`src/rtl/machine_state_dumper_if.sv`:
```
`default_nettype none
// ============================================================================
// machine_state_dumper_if : state-dump port bundle (machine side + out stream)
// Rev 1.0
// ============================================================================
interface machine_state_dumper_if;
   logic        halt;
   logic [4:0]  rf_addr;
   logic [31:0] rf_data;
   logic [31:0] mem_addr;
   logic [7:0]  mem_data;
   logic        out_valid;
   logic        out_ready;
   logic [31:0] out_data;
   logic        out_tag;
   logic [4:0]  out_index;
   logic        busy;
   logic        done;
   logic        timed_out;

   modport master (
      input  halt, rf_data, mem_data, out_ready,
      output rf_addr, mem_addr, out_valid, out_data, out_tag, out_index,
             busy, done, timed_out
   );

   modport slave (
      output halt, rf_data, mem_data, out_ready,
      input  rf_addr, mem_addr, out_valid, out_data, out_tag, out_index,
             busy, done, timed_out
   );
endinterface
`default_nettype wire

```
`src/rtl/machine_state_dumper.sv`:
```
`default_nettype none
// ============================================================================
// machine_state_dumper : on halt (or watchdog, DUMPER_WATCHDOG_EN) streams
// r0..r31 then MEM_BYTES data-memory bytes on a valid/ready port.
// Rev 1.0
// ============================================================================
module machine_state_dumper #(
   parameter logic [31:0] MEM_BASE  = 32'h4000,
   parameter int          MEM_BYTES = 4,
   parameter int          TIMEOUT   = 64
) (
   input  wire logic              clk,
   input  wire logic              reset,
   machine_state_dumper_if.master dif
);
   localparam logic [5:0] c_LAST = 6'(31 + MEM_BYTES);

   typedef enum logic [1:0] {
      S_RUN   = 2'd0,
      S_FETCH = 2'd1,
      S_HOLD  = 2'd2,
      S_DONE  = 2'd3
   } state_t;

   state_t      r_state;
   state_t      w_state_nxt;
   logic [5:0]  r_e;
   logic        r_valid;
   logic [31:0] r_data;
   logic        r_tag;
   logic [4:0]  r_index;
   logic        w_trigger;
   logic        w_capture;
   logic        w_accept;
   logic        w_wd_fire;
   logic        w_is_mem;

   // Element index >= 32 selects memory; its low 5 bits are then the byte offset.
   assign w_is_mem     = r_e[5];
   assign dif.rf_addr  = w_is_mem ? 5'd0 : r_e[4:0];
   assign dif.mem_addr = MEM_BASE + (w_is_mem ? {27'd0, r_e[4:0]} : 32'd0);

   assign dif.out_valid = r_valid;
   assign dif.out_data  = r_data;
   assign dif.out_tag   = r_tag;
   assign dif.out_index = r_index;
   assign dif.busy      = (r_state == S_FETCH) || (r_state == S_HOLD);
   assign dif.done      = (r_state == S_DONE);

`ifdef DUMPER_WATCHDOG_EN
   logic [31:0] r_cnt;
   logic        r_timed_out;

   assign w_wd_fire     = (r_state == S_RUN) && (r_cnt == 32'(TIMEOUT - 1));
   assign dif.timed_out = r_timed_out;

   // Counter freezes at the firing value and never advances outside RUN.
   always_ff @(posedge clk) begin
      if (reset) begin
         r_cnt       <= 32'd0;
         r_timed_out <= 1'b0;
      end else begin
         if ((r_state == S_RUN) && !w_wd_fire) begin
            r_cnt <= r_cnt + 32'd1;
         end
         if (w_wd_fire && !dif.halt) begin
            r_timed_out <= 1'b1;
         end
      end
   end
`else
   logic w_unused_timeout;

   assign w_wd_fire        = 1'b0;
   assign dif.timed_out    = 1'b0;
   assign w_unused_timeout = ^TIMEOUT;
`endif

   always_ff @(posedge clk) begin
      if (reset) begin
         r_state <= S_RUN;
      end else begin
         r_state <= w_state_nxt;
      end
   end

   always_comb begin
      w_state_nxt = r_state;
      w_trigger   = 1'b0;
      w_capture   = 1'b0;
      w_accept    = 1'b0;
      case (r_state)
         S_RUN: begin
            if (dif.halt || w_wd_fire) begin
               w_trigger   = 1'b1;
               w_state_nxt = S_FETCH;
            end
         end
         S_FETCH: begin
            w_capture   = 1'b1;
            w_state_nxt = S_HOLD;
         end
         S_HOLD: begin
            if (r_valid && dif.out_ready) begin
               w_accept    = 1'b1;
               w_state_nxt = (r_e == c_LAST) ? S_DONE : S_FETCH;
            end
         end
         S_DONE: begin
            w_state_nxt = S_DONE;
         end
         default: begin
            w_state_nxt = S_RUN;
         end
      endcase
   end

   always_ff @(posedge clk) begin
      if (reset) begin
         r_e     <= 6'd0;
         r_valid <= 1'b0;
         r_data  <= 32'd0;
         r_tag   <= 1'b0;
         r_index <= 5'd0;
      end else begin
         if (w_trigger) begin
            r_e <= 6'd0;
         end else if (w_accept && (r_e != c_LAST)) begin
            r_e <= r_e + 6'd1;
         end

         if (w_capture) begin
            r_valid <= 1'b1;
            r_data  <= w_is_mem ? {24'd0, dif.mem_data} : dif.rf_data;
            r_tag   <= w_is_mem;
            r_index <= r_e[4:0];
         end else if (w_accept) begin
            r_valid <= 1'b0;
         end
      end
   end
endmodule
`default_nettype wire
```
`src/flat_wrapper.sv`:
```
// flat-port wrapper written by rule: the top's interface ports become plain ports
module machine_state_dumper_flat 
#(
   parameter logic [31:0] MEM_BASE  = 32'h4000,
   parameter int          MEM_BYTES = 4,
   parameter int          TIMEOUT   = 64
)
  (clk, reset, dif_halt, dif_rf_data, dif_mem_data, dif_out_ready, dif_rf_addr, dif_mem_addr, dif_out_valid, dif_out_data, dif_out_tag, dif_out_index, dif_busy, dif_done, dif_timed_out);
  machine_state_dumper_if dif_i ();
  input  wire logic clk;
  input  wire logic reset;
  input wire logic [$bits(dif_i.halt)-1:0] dif_halt;
  input wire logic [$bits(dif_i.rf_data)-1:0] dif_rf_data;
  input wire logic [$bits(dif_i.mem_data)-1:0] dif_mem_data;
  input wire logic [$bits(dif_i.out_ready)-1:0] dif_out_ready;
  output wire logic [$bits(dif_i.rf_addr)-1:0] dif_rf_addr;
  output wire logic [$bits(dif_i.mem_addr)-1:0] dif_mem_addr;
  output wire logic [$bits(dif_i.out_valid)-1:0] dif_out_valid;
  output wire logic [$bits(dif_i.out_data)-1:0] dif_out_data;
  output wire logic [$bits(dif_i.out_tag)-1:0] dif_out_tag;
  output wire logic [$bits(dif_i.out_index)-1:0] dif_out_index;
  output wire logic [$bits(dif_i.busy)-1:0] dif_busy;
  output wire logic [$bits(dif_i.done)-1:0] dif_done;
  output wire logic [$bits(dif_i.timed_out)-1:0] dif_timed_out;
  assign dif_i.halt = dif_halt;
  assign dif_i.rf_data = dif_rf_data;
  assign dif_i.mem_data = dif_mem_data;
  assign dif_i.out_ready = dif_out_ready;
  assign dif_rf_addr = dif_i.rf_addr;
  assign dif_mem_addr = dif_i.mem_addr;
  assign dif_out_valid = dif_i.out_valid;
  assign dif_out_data = dif_i.out_data;
  assign dif_out_tag = dif_i.out_tag;
  assign dif_out_index = dif_i.out_index;
  assign dif_busy = dif_i.busy;
  assign dif_done = dif_i.done;
  assign dif_timed_out = dif_i.timed_out;
  machine_state_dumper #(.MEM_BASE(MEM_BASE), .MEM_BYTES(MEM_BYTES), .TIMEOUT(TIMEOUT)) u_core (.clk(clk), .reset(reset), .dif(dif_i));
endmodule
```
`config.mk`:
```
export PLATFORM = asap7
export DESIGN_NAME = machine_state_dumper_flat
export DESIGN_NICKNAME = d
export VERILOG_FILES = /design/src/rtl/machine_state_dumper_if.sv /design/src/rtl/machine_state_dumper.sv /design/src/flat_wrapper.sv
export SDC_FILE = /design/constraint.sdc
export NUM_CORES = 1
export LEC_CHECK = 0
export ABC_AREA = 1
export BUFFER_PORTS_ARGS = -buffer_cell BUFx2_ASAP7_75t_R
export CORE_ASPECT_RATIO = 0.9
export CORE_MARGIN = 1
export CORE_UTILIZATION = 48
export CORNER = WC
export CTS_CLUSTER_DIAMETER = 5
export DETAILED_ROUTE_END_ITERATION = 16
export MAX_ROUTING_LAYER = M5
export PLACE_DENSITY_LB_ADDON = 0.1
export SETUP_SLACK_MARGIN = 30.0
export SYNTH_ARGS = -nofsm -noshare
export SYNTH_HDL_FRONTEND = slang
export SYNTH_SLANG_ARGS = --single-unit
```
`constraint.sdc`:
```
# times in ps, capacitances in fF
create_clock -name clk -period 460 [get_ports clk]
set_input_delay 92 -clock clk [delete_from_list [all_inputs] [get_ports clk]]
set_output_delay 92 -clock clk [all_outputs]
set_load 2 [all_outputs]
```
==> impl_table.tex <==
\begin{tabular}{lr}
\hline
Metric & Value \\
\hline
\multicolumn{2}{l}{\textbf{Status}} \\
\quad Status & completed \\
\multicolumn{2}{l}{\textbf{STA}} \\
\quad Max\_slew headroom & 63.9\% \\
\quad Final setup TNS & 0 ps \\
\quad Final setup slack of the worst path & 51.5 ps \\
\quad Total count of hold-check failures in the final report & 0 \\
\quad Hold Slack & 37.0 ps \\
\quad Unrepaired setup endpoints after global routing & false \\
\quad Slew Limit Fails & 0 \\
\quad Final setup violation count & 0 \\
\quad Post-route clock skew & 9.98 ps \\
\quad Slew at the pin closest to its max-slew limit & 115 ps \\
\quad Shortest clock period the worst path allows after layout & 408 ps \\
\quad Part of the cycle the worst path needs & 88.8\% \\
\quad Top achievable clock speed & 2.45 GHz \\
\multicolumn{2}{l}{\textbf{Power and ir drop}} \\
\quad Lkg Pwr & just under 500 nW \\
\quad PD cells & 5260 nW/um\^{}2 \\
\quad Overall Power & 210 uW \\
\quad Worst supply voltage drop on vdd & roughly 1.6 mV \\
\multicolumn{2}{l}{\textbf{Global routing}} \\
\quad Global-route wire length before repair & 1020 um \\
\quad Grt M3 use & 13.1\% \\
\quad Total global routing track utilization & 9.70\% \\
\quad Aggregate global routing overflow & 0 \\
\quad Largest net degree at the start of global routing & 39 \\
\quad Global routing's busiest layer & M2 \\
\quad Global routing usage on M4 & 3.38\% \\
\quad M2 global-route usage & 15.9\% \\
\quad Number of global-route vias before repair & 2,324 \\
\multicolumn{2}{l}{\textbf{Logic synthesis}} \\
\quad Area share of the leading cell type in the synthesized netlist & 40.9\% \\
\quad Top cell type by total area after synthesis & DFFHQNx1\_ASAP7\_75t\_R \\
\quad Combinational family with the most area after synthesis & compound AO/OA/AOI/OAI gates \\
\quad Most used DFF post-synth & DFFHQNx1\_ASAP7\_75t\_R \\
\quad Flop and latch count out of synthesis & 47 \\
\quad Share of the yosys chip area belonging to registers & roughly 40\% \\
\quad Share of synthesized flip-flops with an asynchronous set or reset & 0\% \\
\quad Cell count after synthesis & about 280 \\
\quad Netlist area before placement & 33.5 um\^{}2 \\
\quad Number of distinct library cell variants in the gate-level netlist after synthesis & 26 \\
\quad Area fraction in compound gates after synthesis & 23.0\% \\
\quad Warning count from the yosys run & 1 \\
\quad Area share of and/or/nand/nor cells after synthesis & 11.8\% \\
\quad Top post-synthesis cells by area & DFFHQNx1\_ASAP7\_75t\_R 41\%, BUFx2\_ASAP7\_75t\_R 14\%, AO32x1\_ASAP7\_75t\_R 8.4\% \\
\quad Syn avg cell area & around 0.12 um\^{}2 \\
\quad Xor and xnor fraction of the mapped netlist area & 1.44\% \\
\quad Adder-Cell Fraction of Synth Area & 0\% \\
\multicolumn{2}{l}{\textbf{Clock network}} \\
\quad Clock slew at the register clock pins of the worst setup and hold paths & 64 ps \\
\quad Number of H-tree branching levels & 2 \\
\quad CTS Sinks & 47 \\
\quad CTS tree & built \\
\quad Number of clock buffers inserted by TritonCTS & 5 \\
\quad Deepest clock path buffer count & 2 \\
\quad Clock root buffer master & BUFx2\_ASAP7\_75t\_R \\
\quad Clock Latency Late Sink & 82 ps \\
\multicolumn{2}{l}{\textbf{Worst setup path}} \\
\quad Endpoint kind of the worst setup timing path & primary output \\
\quad Data arrival time at the worst-slack endpoint & about 320 ps \\
\quad Required time of the critical path & 368 ps \\
\quad Critical path class & reg -> out \\
\quad Crit path launch type & register \\
\quad CP max FO & 4 \\
\multicolumn{2}{l}{\textbf{Layout}} \\
\quad Commonest non-fill, non-tap cell in the layout & BUFx2\_ASAP7\_75t\_R \\
\quad Share of final-layout standard cells stronger than drive strength 1 & 40.5\% \\
\quad Utilization after layout & between 50\% and 60\% \\
\quad Number of non-filler instances in the completed layout & $\sim$410 \\
\quad Area growth from synthesis to layout & 19.4\% \\
\quad Post-layout net count & between 300 and 400 \\
\quad Number of fillers in the final layout & 425 \\
\quad Post-route cell area & 40.0 um\^{}2 \\
\quad Most used cells in the layout excluding fill and tap cells & 111 x BUFx2\_ASAP7\_75t\_R, 47 x INVx1\_ASAP7\_75t\_R, 46 x DFFHQNx1\_ASAP7\_75t\_R, 27 x TIELOx1\_ASAP7\_75t\_R, 24 x AO32x1\_ASAP7\_75t\_R \\
\quad Count of antenna diodes in the layout & 0 \\
\multicolumn{2}{l}{\textbf{Flow run}} \\
\quad Max\_cap viols & 0 \\
\multicolumn{2}{l}{\textbf{Detailed routing}} \\
\quad Total via count after detailed routing & 2,364 \\
\quad Overall routed net length & roughly 660 um \\
\quad Number of DRC violations after detailed-routing iteration 0 & 23 \\
\quad Vias per cell & 5.75 \\
\quad Wire length per cell & 1.60 um \\
\quad DRC errors left & 0 \\
\quad Iteration count of the initial detailed-routing pass & 4 \\
\quad Antenna Nets Post-Route & 0 \\
\multicolumn{2}{l}{\textbf{Floorplan}} \\
\quad Total core area & 68.5 um\^{}2 \\
\quad DIE WIDTH & $\sim$11 um \\
\quad Die outline height & 9.92 um \\
\quad Initial core utilization & 48.9\% \\
\quad Area of the die & 107 um\^{}2 \\
\quad Number of placement rows & 29 \\
\quad I/O pin cnt & 123 \\
\multicolumn{2}{l}{\textbf{Min path}} \\
\quad Tightest Hold Check Type & in -> reg \\
\multicolumn{2}{l}{\textbf{Placement}} \\
\quad Number of buffers inserted by port buffering & 94 \\
\quad Worst slack at placement & 84.2 ps \\
\quad Standard cell area after detailed placement & 38.3 um\^{}2 \\
\quad Final HPWL DP & 491 um \\
\quad RePlAce Congestion & 0.551 \\
\quad Number of placed instances with taps included & 395 \\
\hline
\end{tabular}
## synth_stat cells (2+ instances only)
cell type,number
OA211x2_ASAP7_75t_R,2
AO32x1_ASAP7_75t_R,24
AO21x1_ASAP7_75t_R,10
BUFx3_ASAP7_75t_R,4
NOR2x2_ASAP7_75t_R,2
AO22x1_ASAP7_75t_R,14
INVx1_ASAP7_75t_R,48
DFFHQNx1_ASAP7_75t_R,47
AND2x2_ASAP7_75t_R,12
AND3x1_ASAP7_75t_R,3
OAI21x1_ASAP7_75t_R,7
XOR2x2_ASAP7_75t_R,3
BUFx2_ASAP7_75t_R,66
NOR2x1_ASAP7_75t_R,16
AOI21x1_ASAP7_75t_R,9
NAND2x1_ASAP7_75t_R,5
## state kept, by name, indices dropped and copies added, names as in the netlist
register              flops
u_core.dif.out_tag        1
u_core.dif.out_valid      1
u_core.dif.out_index      5
u_core.r_state            2
u_core.r_e                6
u_core.dif.out_data      32
## what timing repair did
action	CTS	global route
pin swaps	1	1
gates resized for setup	4	7
hold buffers	0	0
setup buffers	7	1
setup endpoints to repair	11	6
## kinds of logic after synthesis
| logic type | count (synthesis) |
|---|---|
| AO/OA/AOI/OAI | 67 |
| XOR/XNOR | 3 |
| buffers and inverters | 121 |
| flip-flops | 47 |
| other | 2 |
| AND/OR/NAND/NOR | 42 |
## power by group
| group | switching, mW | total (mW) | leakage, nW | internal [mW] |
|---|---|---|---|---|
| combinational | 0.0266 | 0.0520 | 360 | 0.0250 |
| clock | 0.0282 | 0.0474 | 10.8 | 0.0191 |
| sequential | 0.00260 | 0.111 | 123 | 0.108 |
| total | 0.0575 | 0.210 | 494 | 0.152 |
## layout make-up
| type | instances | area [um^2] | share of cell area [%] |
|---|---|---|---|
| repair buffers | 108 | 8.11 | 20.3 |
| multi-input cells | 112 | 12.3 | 30.7 |
| clock buffers | 8 | 0.714 | 1.79 |
| well taps | 58 | 1.69 | 4.23 |
| flip-flops and latches | 47 | 13.7 | 34.3 |
| tie cells | 28 | 1.22 | 3.06 |
| inverters | 50 | 2.26 | 5.65 |
## final timing paths
path	start	end	slack (ps)	cells after the start
worst max-delay path	u_core.r_state[1]	dif_busy	52	4
worst min-delay path	dif_rf_data[15]	u_core.dif.out_data[15]	37	2
worst min register to register	u_core.dif.out_data[25]	u_core.dif.out_data[25]	92	2
worst max register to register	u_core.r_state[1]	u_core.r_e[5]	65	7
## layer usage
| metal | up-vias | wire, um |
|---|---|---|
| M1 | 970 | - |
| M2 | 1148 | 253 |
| M3 | 170 | 262 |
| M4 | 76 | 75 |
| M5 | 0 | 66 |
| M6 | 0 | 0 |
| M7 | - | 0 |
## worst max-delay path, cell delays in order, from the launching register on
cell and delay [ps]:
DFFHQNx1_ASAP7_75t_R 110, BUFx3_ASAP7_75t_R 42, NOR2x2_ASAP7_75t_R 16, OR2x6_ASAP7_75t_R 40
BUFx6f_ASAP7_75t_R 26
No activity file was read; power rests on OpenSTA's default activity.
